`src/rtl/wimax_pkg.sv`:
```
// rtl/wimax_pkg.sv - shared constants, state type and parity helper for the FEC encoder
// Contents: block/output sizes, constraint length, generator polynomials,
//           fec_state_t read-side FSM encoding, fec_parity() tap reduction.
package wimax_pkg;

    localparam int FEC_BLOCK_BITS = 96;
    localparam int FEC_OUT_BITS   = 192;
    localparam int FEC_K          = 7;

    // Generator taps ordered {b, s1, s2, s3, s4, s5, s6}, MSB = current input bit
    localparam logic [FEC_K-1:0] FEC_G1 = 7'o171;
    localparam logic [FEC_K-1:0] FEC_G2 = 7'o133;

    typedef enum logic [1:0] {
        IDLE = 2'd0,
        INIT = 2'd1,
        ENC  = 2'd2
    } fec_state_t;

    function automatic logic fec_parity(input logic [FEC_K-1:0] taps,
                                        input logic [FEC_K-1:0] gen);
        return ^(taps & gen);
    endfunction

endpackage

```
`src/rtl/fec_pingpong_buf.sv`:
```
// rtl/fec_pingpong_buf.sv - two-entry 96-bit ping-pong block buffer with full flags
// Ports:
//   clk, rst_n          clock, asynchronous active-low reset
//   wr_en_i, wr_data_i  accept one bit into the current write buffer
//   wr_ready_o          current write buffer is not full
//   rd_release_i        current read buffer has been consumed; free it
//   rd_full_o           current read buffer holds a complete block
//   rd_other_full_o     the buffer that becomes the read buffer after release is full
//   rd_data_o           contents of the current read buffer
module fec_pingpong_buf
    import wimax_pkg::*;
(
    input  logic                      clk,
    input  logic                      rst_n,
    input  logic                      wr_en_i,
    input  logic                      wr_data_i,
    output logic                      wr_ready_o,
    input  logic                      rd_release_i,
    output logic                      rd_full_o,
    output logic                      rd_other_full_o,
    output logic [FEC_BLOCK_BITS-1:0] rd_data_o
);

    logic [FEC_BLOCK_BITS-1:0] mem_q [2];
    logic [1:0]                full_q;
    logic [1:0]                full_d;
    logic                      wr_ptr_q;
    logic                      rd_ptr_q;
    logic [6:0]                wr_cnt_q;
    logic                      wr_last;

    assign wr_last = (wr_cnt_q == 7'(FEC_BLOCK_BITS - 1));

    // Release and fill always target different buffers (a full buffer is never
    // written), so both updates are applied independently in one cycle.
    always_comb begin
        full_d = full_q;
        if (rd_release_i) begin
            full_d[rd_ptr_q] = 1'b0;
        end
        if (wr_en_i && wr_last) begin
            full_d[wr_ptr_q] = 1'b1;
        end
    end

    always_ff @(posedge clk or negedge rst_n) begin
        if (!rst_n) begin
            mem_q[0] <= '0;
            mem_q[1] <= '0;
            full_q   <= '0;
            wr_ptr_q <= 1'b0;
            rd_ptr_q <= 1'b0;
            wr_cnt_q <= '0;
        end else begin
            full_q <= full_d;
            if (wr_en_i) begin
                mem_q[wr_ptr_q][wr_cnt_q] <= wr_data_i;
                if (wr_last) begin
                    wr_cnt_q <= '0;
                    wr_ptr_q <= ~wr_ptr_q;
                end else begin
                    wr_cnt_q <= wr_cnt_q + 7'd1;
                end
            end
            if (rd_release_i) begin
                rd_ptr_q <= ~rd_ptr_q;
            end
        end
    end

    assign wr_ready_o      = ~full_q[wr_ptr_q];
    assign rd_full_o       = full_q[rd_ptr_q];
    assign rd_other_full_o = full_q[~rd_ptr_q];
    assign rd_data_o       = mem_q[rd_ptr_q];

endmodule

```
`src/rtl/fec_encoder.sv`:
```
// rtl/fec_encoder.sv - rate-1/2 K=7 tail-biting convolutional encoder (171/133 octal)
// Ports:
//   clk, rst_n         50 MHz clock, asynchronous active-low reset
//   i_valid, i_data    randomized input bit stream
//   i_ready            encoder can accept a bit this cycle (0 while in reset)
//   o_valid, o_data    encoded bit stream, X then Y per input bit
//   o_ready            downstream accepts o_data this cycle
//   o_blk_cnt          count of fully transferred encoded blocks (FEC_BLOCK_CNT_EN only)
// Build option: FEC_BLOCK_CNT_EN adds o_blk_cnt and its counter.
module fec_encoder
    import wimax_pkg::*;
(
    input  logic        clk,
    input  logic        rst_n,
    input  logic        i_valid,
    input  logic        i_data,
    output logic        i_ready,
    output logic        o_valid,
    output logic        o_data,
    input  logic        o_ready
`ifdef FEC_BLOCK_CNT_EN
    ,
    output logic [15:0] o_blk_cnt
`endif
);

    fec_state_t                state_q, state_d;
    logic [6:0]                bit_idx_q, bit_idx_d;
    logic                      phase_q, phase_d;   // 0: emitting X, 1: emitting Y
    logic [5:0]                sr_q, sr_d;         // sr_q[5] = s1 ... sr_q[0] = s6
    logic                      wr_ready;
    logic                      rd_full;
    logic                      rd_other_full;
    logic                      rd_release;
    logic [FEC_BLOCK_BITS-1:0] rd_data;
    logic                      cur_bit;
    logic [FEC_K-1:0]          taps;

    assign i_ready = rst_n & wr_ready;

    fec_pingpong_buf u_buf (
        .clk             (clk),
        .rst_n           (rst_n),
        .wr_en_i         (i_valid & i_ready),
        .wr_data_i       (i_data),
        .wr_ready_o      (wr_ready),
        .rd_release_i    (rd_release),
        .rd_full_o       (rd_full),
        .rd_other_full_o (rd_other_full),
        .rd_data_o       (rd_data)
    );

    assign cur_bit = rd_data[bit_idx_q];
    assign taps    = {cur_bit, sr_q};

    always_comb begin
        state_d    = state_q;
        bit_idx_d  = bit_idx_q;
        phase_d    = phase_q;
        sr_d       = sr_q;
        rd_release = 1'b0;
        o_valid    = 1'b0;
        o_data     = 1'b0;
        case (state_q)
            IDLE: begin
                if (rd_full) begin
                    state_d = INIT;
                end
            end
            INIT: begin
                // Tail-biting: start from the block's own last six bits
                sr_d      = rd_data[FEC_BLOCK_BITS-1 -: 6];
                bit_idx_d = '0;
                phase_d   = 1'b0;
                state_d   = ENC;
            end
            ENC: begin
                o_valid = 1'b1;
                o_data  = phase_q ? fec_parity(taps, FEC_G2) : fec_parity(taps, FEC_G1);
                if (o_ready) begin
                    if (!phase_q) begin
                        phase_d = 1'b1;
                    end else begin
                        phase_d = 1'b0;
                        sr_d    = {cur_bit, sr_q[5:1]};
                        if (bit_idx_q == 7'(FEC_BLOCK_BITS - 1)) begin
                            rd_release = 1'b1;
                            bit_idx_d  = '0;
                            // The other buffer becomes the read buffer after release
                            state_d    = rd_other_full ? INIT : IDLE;
                        end else begin
                            bit_idx_d = bit_idx_q + 7'd1;
                        end
                    end
                end
            end
            default: begin
                state_d = IDLE;
            end
        endcase
    end

    always_ff @(posedge clk or negedge rst_n) begin
        if (!rst_n) begin
            state_q   <= IDLE;
            bit_idx_q <= '0;
            phase_q   <= 1'b0;
            sr_q      <= '0;
        end else begin
            state_q   <= state_d;
            bit_idx_q <= bit_idx_d;
            phase_q   <= phase_d;
            sr_q      <= sr_d;
        end
    end

`ifdef FEC_BLOCK_CNT_EN
    logic [15:0] blk_cnt_q;

    always_ff @(posedge clk or negedge rst_n) begin
        if (!rst_n) begin
            blk_cnt_q <= '0;
        end else if (rd_release) begin
            blk_cnt_q <= blk_cnt_q + 16'd1;
        end
    end

    assign o_blk_cnt = blk_cnt_q;
`endif

endmodule

```
`config.mk`:
```
export PLATFORM = asap7
export DESIGN_NAME = fec_encoder
export DESIGN_NICKNAME = d
export VERILOG_FILES = /design/src/rtl/wimax_pkg.sv /design/src/rtl/fec_pingpong_buf.sv /design/src/rtl/fec_encoder.sv
export SDC_FILE = /design/constraint.sdc
export NUM_CORES = 1
export LEC_CHECK = 0
export BUFFER_PORTS_ARGS = -buffer_cell BUFx2_ASAP7_75t_R
export CAP_MARGIN = 0
export CELL_PAD_IN_SITES_DETAIL_PLACEMENT = 1
export CELL_PAD_IN_SITES_GLOBAL_PLACEMENT = 1
export CORE_ASPECT_RATIO = 1.2
export CORE_UTILIZATION = 35
export CORNER = TC
export DETAILED_ROUTE_END_ITERATION = 12
export HOLD_SLACK_MARGIN = 3.0
export PLACE_DENSITY_LB_ADDON = 0.1
export RECOVER_POWER = 100
export SYNTH_ARGS = -nofsm -noshare
export SYNTH_HDL_FRONTEND = slang
export SYNTH_SLANG_ARGS = --single-unit
```
`constraint.sdc`:
```
# times in ps, capacitances in fF
create_clock -name clk -period 585 [get_ports clk]
set_input_delay 58.5 -clock clk [delete_from_list [all_inputs] [get_ports clk]]
set_output_delay 58.5 -clock clk [all_outputs]
set_load 3 [all_outputs]
```
==> impl_metrics.tcl <==
set metrics [dict create \
    cts_sinks 219 \
    rr_worst_depth 8 \
    violations "capacitance limit, slew limit" \
    min_from "o_ready" \
    status "finished with violations" \
    synth.area.top_cells "DFFASRHQNx1 (44%), AND3x1 (7.6%), AO21x1 (6.5%)" \
    worst-path-buf-inv 4 \
    rr_startpoint "u_buf.wr_ptr_q$_DFFE_PN0P_" \
    ys_ff_latch 219 \
    slowest_stage "OA211x2" \
    synth_area_per_cell_um2 0.137 \
    initial_core_util 0.353 \
    power.switching_mw 0.512 \
    hp-class "in2reg" \
    cts_made_buffers 15 \
    die_h_um 27.6 \
    holdWs_ps 12.2 \
    overflow 0 \
    fp.dieArea_um2 643 \
    drtAntennaViolNets 0 \
    tns_ps 0 \
    synth_top_area_cell "DFFASRHQNx1" \
    drt-pass1-iter-count 4 \
    cts.clk_slew.worst_paths_ps 15 \
    cts_root_buffer "BUFx8" \
    power_frac_seq 0.378 \
    crit_chain "BUFx6f, BUFx3, BUFx16f, OA211x2, OA21x2, OR4x1, AO32x1, AOI22x1, AND5x1, AO21x2, BUFx2" \
    floorplan.rows 94 \
    drc_errors 0 \
    io_pins 8 \
    ys.flop_type "DFFASRHQNx1" \
    tritoncts "built" \
    cp_top_family "compound AO/OA/AOI/OAI gates" \
    fin_crit_sh 0.989 \
    yosys_warnings 1 \
    io_buffers 7 \
    drt_iter0_markers 365 \
    nNetsFinal 1564 \
    reg2reg_slack_ps 121 \
    seq_area_frac_synth 0.435 \
    via_per_inst 7.67 \
    end_kind "primary output" \
    slew_headroom -0.528 \
    slew_violations 102 \
    critPathLaunch "u_buf.rd_ptr_q$_DFFE_PN0P_" \
    cts_buffer_depth 3 \
    tightest_slew_ps 489 \
    syn_inst 1397 \
    vias 13500 \
    synth_top_area_frac 0.435 \
    cp_max_fo 62 \
    r2r-end "u_buf.mem_q[32]$_DFFE_PN0P_" \
    start_kind "flop" \
    dpl.cell_count 1719 \
    hpwl_um 3210 \
    ys_types 41 \
    layout_min_cycle_time_ps 578 \
    ys_async_sr_fraction 1.00 \
    htreeDepth 1 \
    fmax_mhz 1730 \
    critPathMaxStageDelay_ps 63 \
    min_to "phase_q$_DFFE_PN0P_" \
    final.setup_skew_ps 6.62 \
    setup.worst_path.class "reg2out" \
    p_sw_frac 0.375 \
    die_x_um 23.3 \
    power.clock.fraction 0.260 \
    p_leak_nw 161 \
    area_growth_pct 8.34 \
    arrival_ps 520 \
    antenna_cells 0 \
    wl_per_cell_um 2.96 \
    finalHoldViolCount 0 \
    grt_pass1_vias 11900 \
    detailedPlace.worstSlack_ps 84.1 \
    crit_required_ps 527 \
    grt_pass1_wl_um 7450 \
    hold_path_depth 3 \
    p_comb_frac 0.362 \
    clock_latency_ps 84 \
    peakVddDrop_mv 3.29 \
    cap_violations 1 \
    power_mw 1.36 \
    p_int_mw 0.852 \
    core_um2 540 \
    layout.cells.non_filler 1754 \
    totalWireLength_um 5190 \
    syn-cell-area_um2 191 \
    drive_gt1_frac 0.223 \
    setup_viol 0 \
    grt_max_degree 125 \
    timing.final.ws_setup_ps 6.53 \
    gp_congestion 0.541 \
    grt.total_usage 0.0938 \
    p_per_area_nw_per_um2 6600 \
]
[metrics by stage]
| step | cell area (um^2) | utilization |
|---|---|---|
| 2_1_floorplan | 200 | - |
| 3_3_place_gp | 200 | 0.371 |
| 3_5_place_dp | 200 | 0.371 |
| 4_1_cts | 206 | 0.381 |
| 5_1_grt | 207 | 0.383 |
| 6_report | 207 | 0.383 |
[registers in the layout (all words and copies together) (netlist names)]
register	flops
u_buf.mem_q	192
bit_idx_q	7
u_buf.wr_cnt_q	7
sr_q	6
state_q	2
u_buf.full_q	2
phase_q	1
u_buf.rd_ptr_q	1
u_buf.wr_ptr_q	1
[worst max-delay path by stage]
| stage | to | slack [ps] | cells past startpoint |
|---|---|---|---|
| floorplan | o_data | 182 | 9 |
| global placement | o_data | 84 | 10 |
| detailed placement | o_data | 84 | 10 |
| CTS | o_data | 1 | 10 |
| global route | o_data | -0.9 | 11 |
| finish | o_data | 7 | 11 |
[routing by layer]
layer	global-route usage	vias up	routed length, um
M2	0.234	8092	2180
M4	0.00962	34	251
M3	0.201	505	2710
M1	-	4827	-
M6	0	0	0
M7	0	-	0
M5	0.00947	0	47
[cells in the mapped netlist, drive strengths merged, types with 4 or more instances]
cell type	instances
AND2	76
AND3	166
AND4	13
AO21	142
AO221	13
AO32	7
AO33	6
AOI21	93
BUF	124
DFFASRHQN	219
INV	79
NAND2	134
NOR2	86
OA21	18
OA211	50
OA221	4
OAI21	22
OR2	100
OR3	8
OR4	9
XNOR2	9
[logic make-up (layout without fill, tap and decap cells)]
kind of cell    count (synthesis)  in the layout  synth area share
compound gates                368            368             0.211
xor+xnor                       10             10           0.00841
flops                         219            219             0.435
simple gates                  596            596             0.277
other cells                     1            219          0.000229
buf+inv                       203            154            0.0687
[final cells by class]
cell class | instances | area (um^2)
tap | 188 | 5.48
timing repair buffer | 51 | 4.99
clock buffer | 22 | 5.35
fill | 3180 | 333
tie | 219 | 9.58
multi-input combinational | 974 | 94.6
inverter | 79 | 3.53
clock inverter | 2 | 0.146
sequential | 219 | 83.0
[cells in the final DEF, fill, tap and decap left out, drive strengths merged, types with 76 or more instances in the layout]
| master | instances |
|---|---|
| AND2 | 76 |
| AND3 | 166 |
| AO21 | 142 |
| AOI21 | 93 |
| DFFASRHQN | 219 |
| INV | 81 |
| NAND2 | 134 |
| NOR2 | 86 |
| OR2 | 100 |
| TIEHI | 219 |
[tightest hold or removal path, cell delays in order]
cell and delay, ps:
BUFx2 17, NAND2x1 8, AO32x1 25
[power groups by stage]
stage	logic, mW	clock network (mW)	registers [mW]
after global placement	0.480	0	0.528
after detailed placement	0.484	0	0.528
after CTS	0.485	0.363	0.520
after global routing	0.518	0.375	0.519
final	0.494	0.355	0.515
after floorplan	0.439	0	0.497
[repair_timing]
item	CTS	global route
gates resized for setup	1	5
endpoints found under the setup margin	1	1
endpoints found under the hold margin	5	0
setup buffers	0	7
gates cloned	0	2
hold buffers	2	0
Power figures use the tool's default switching activity.
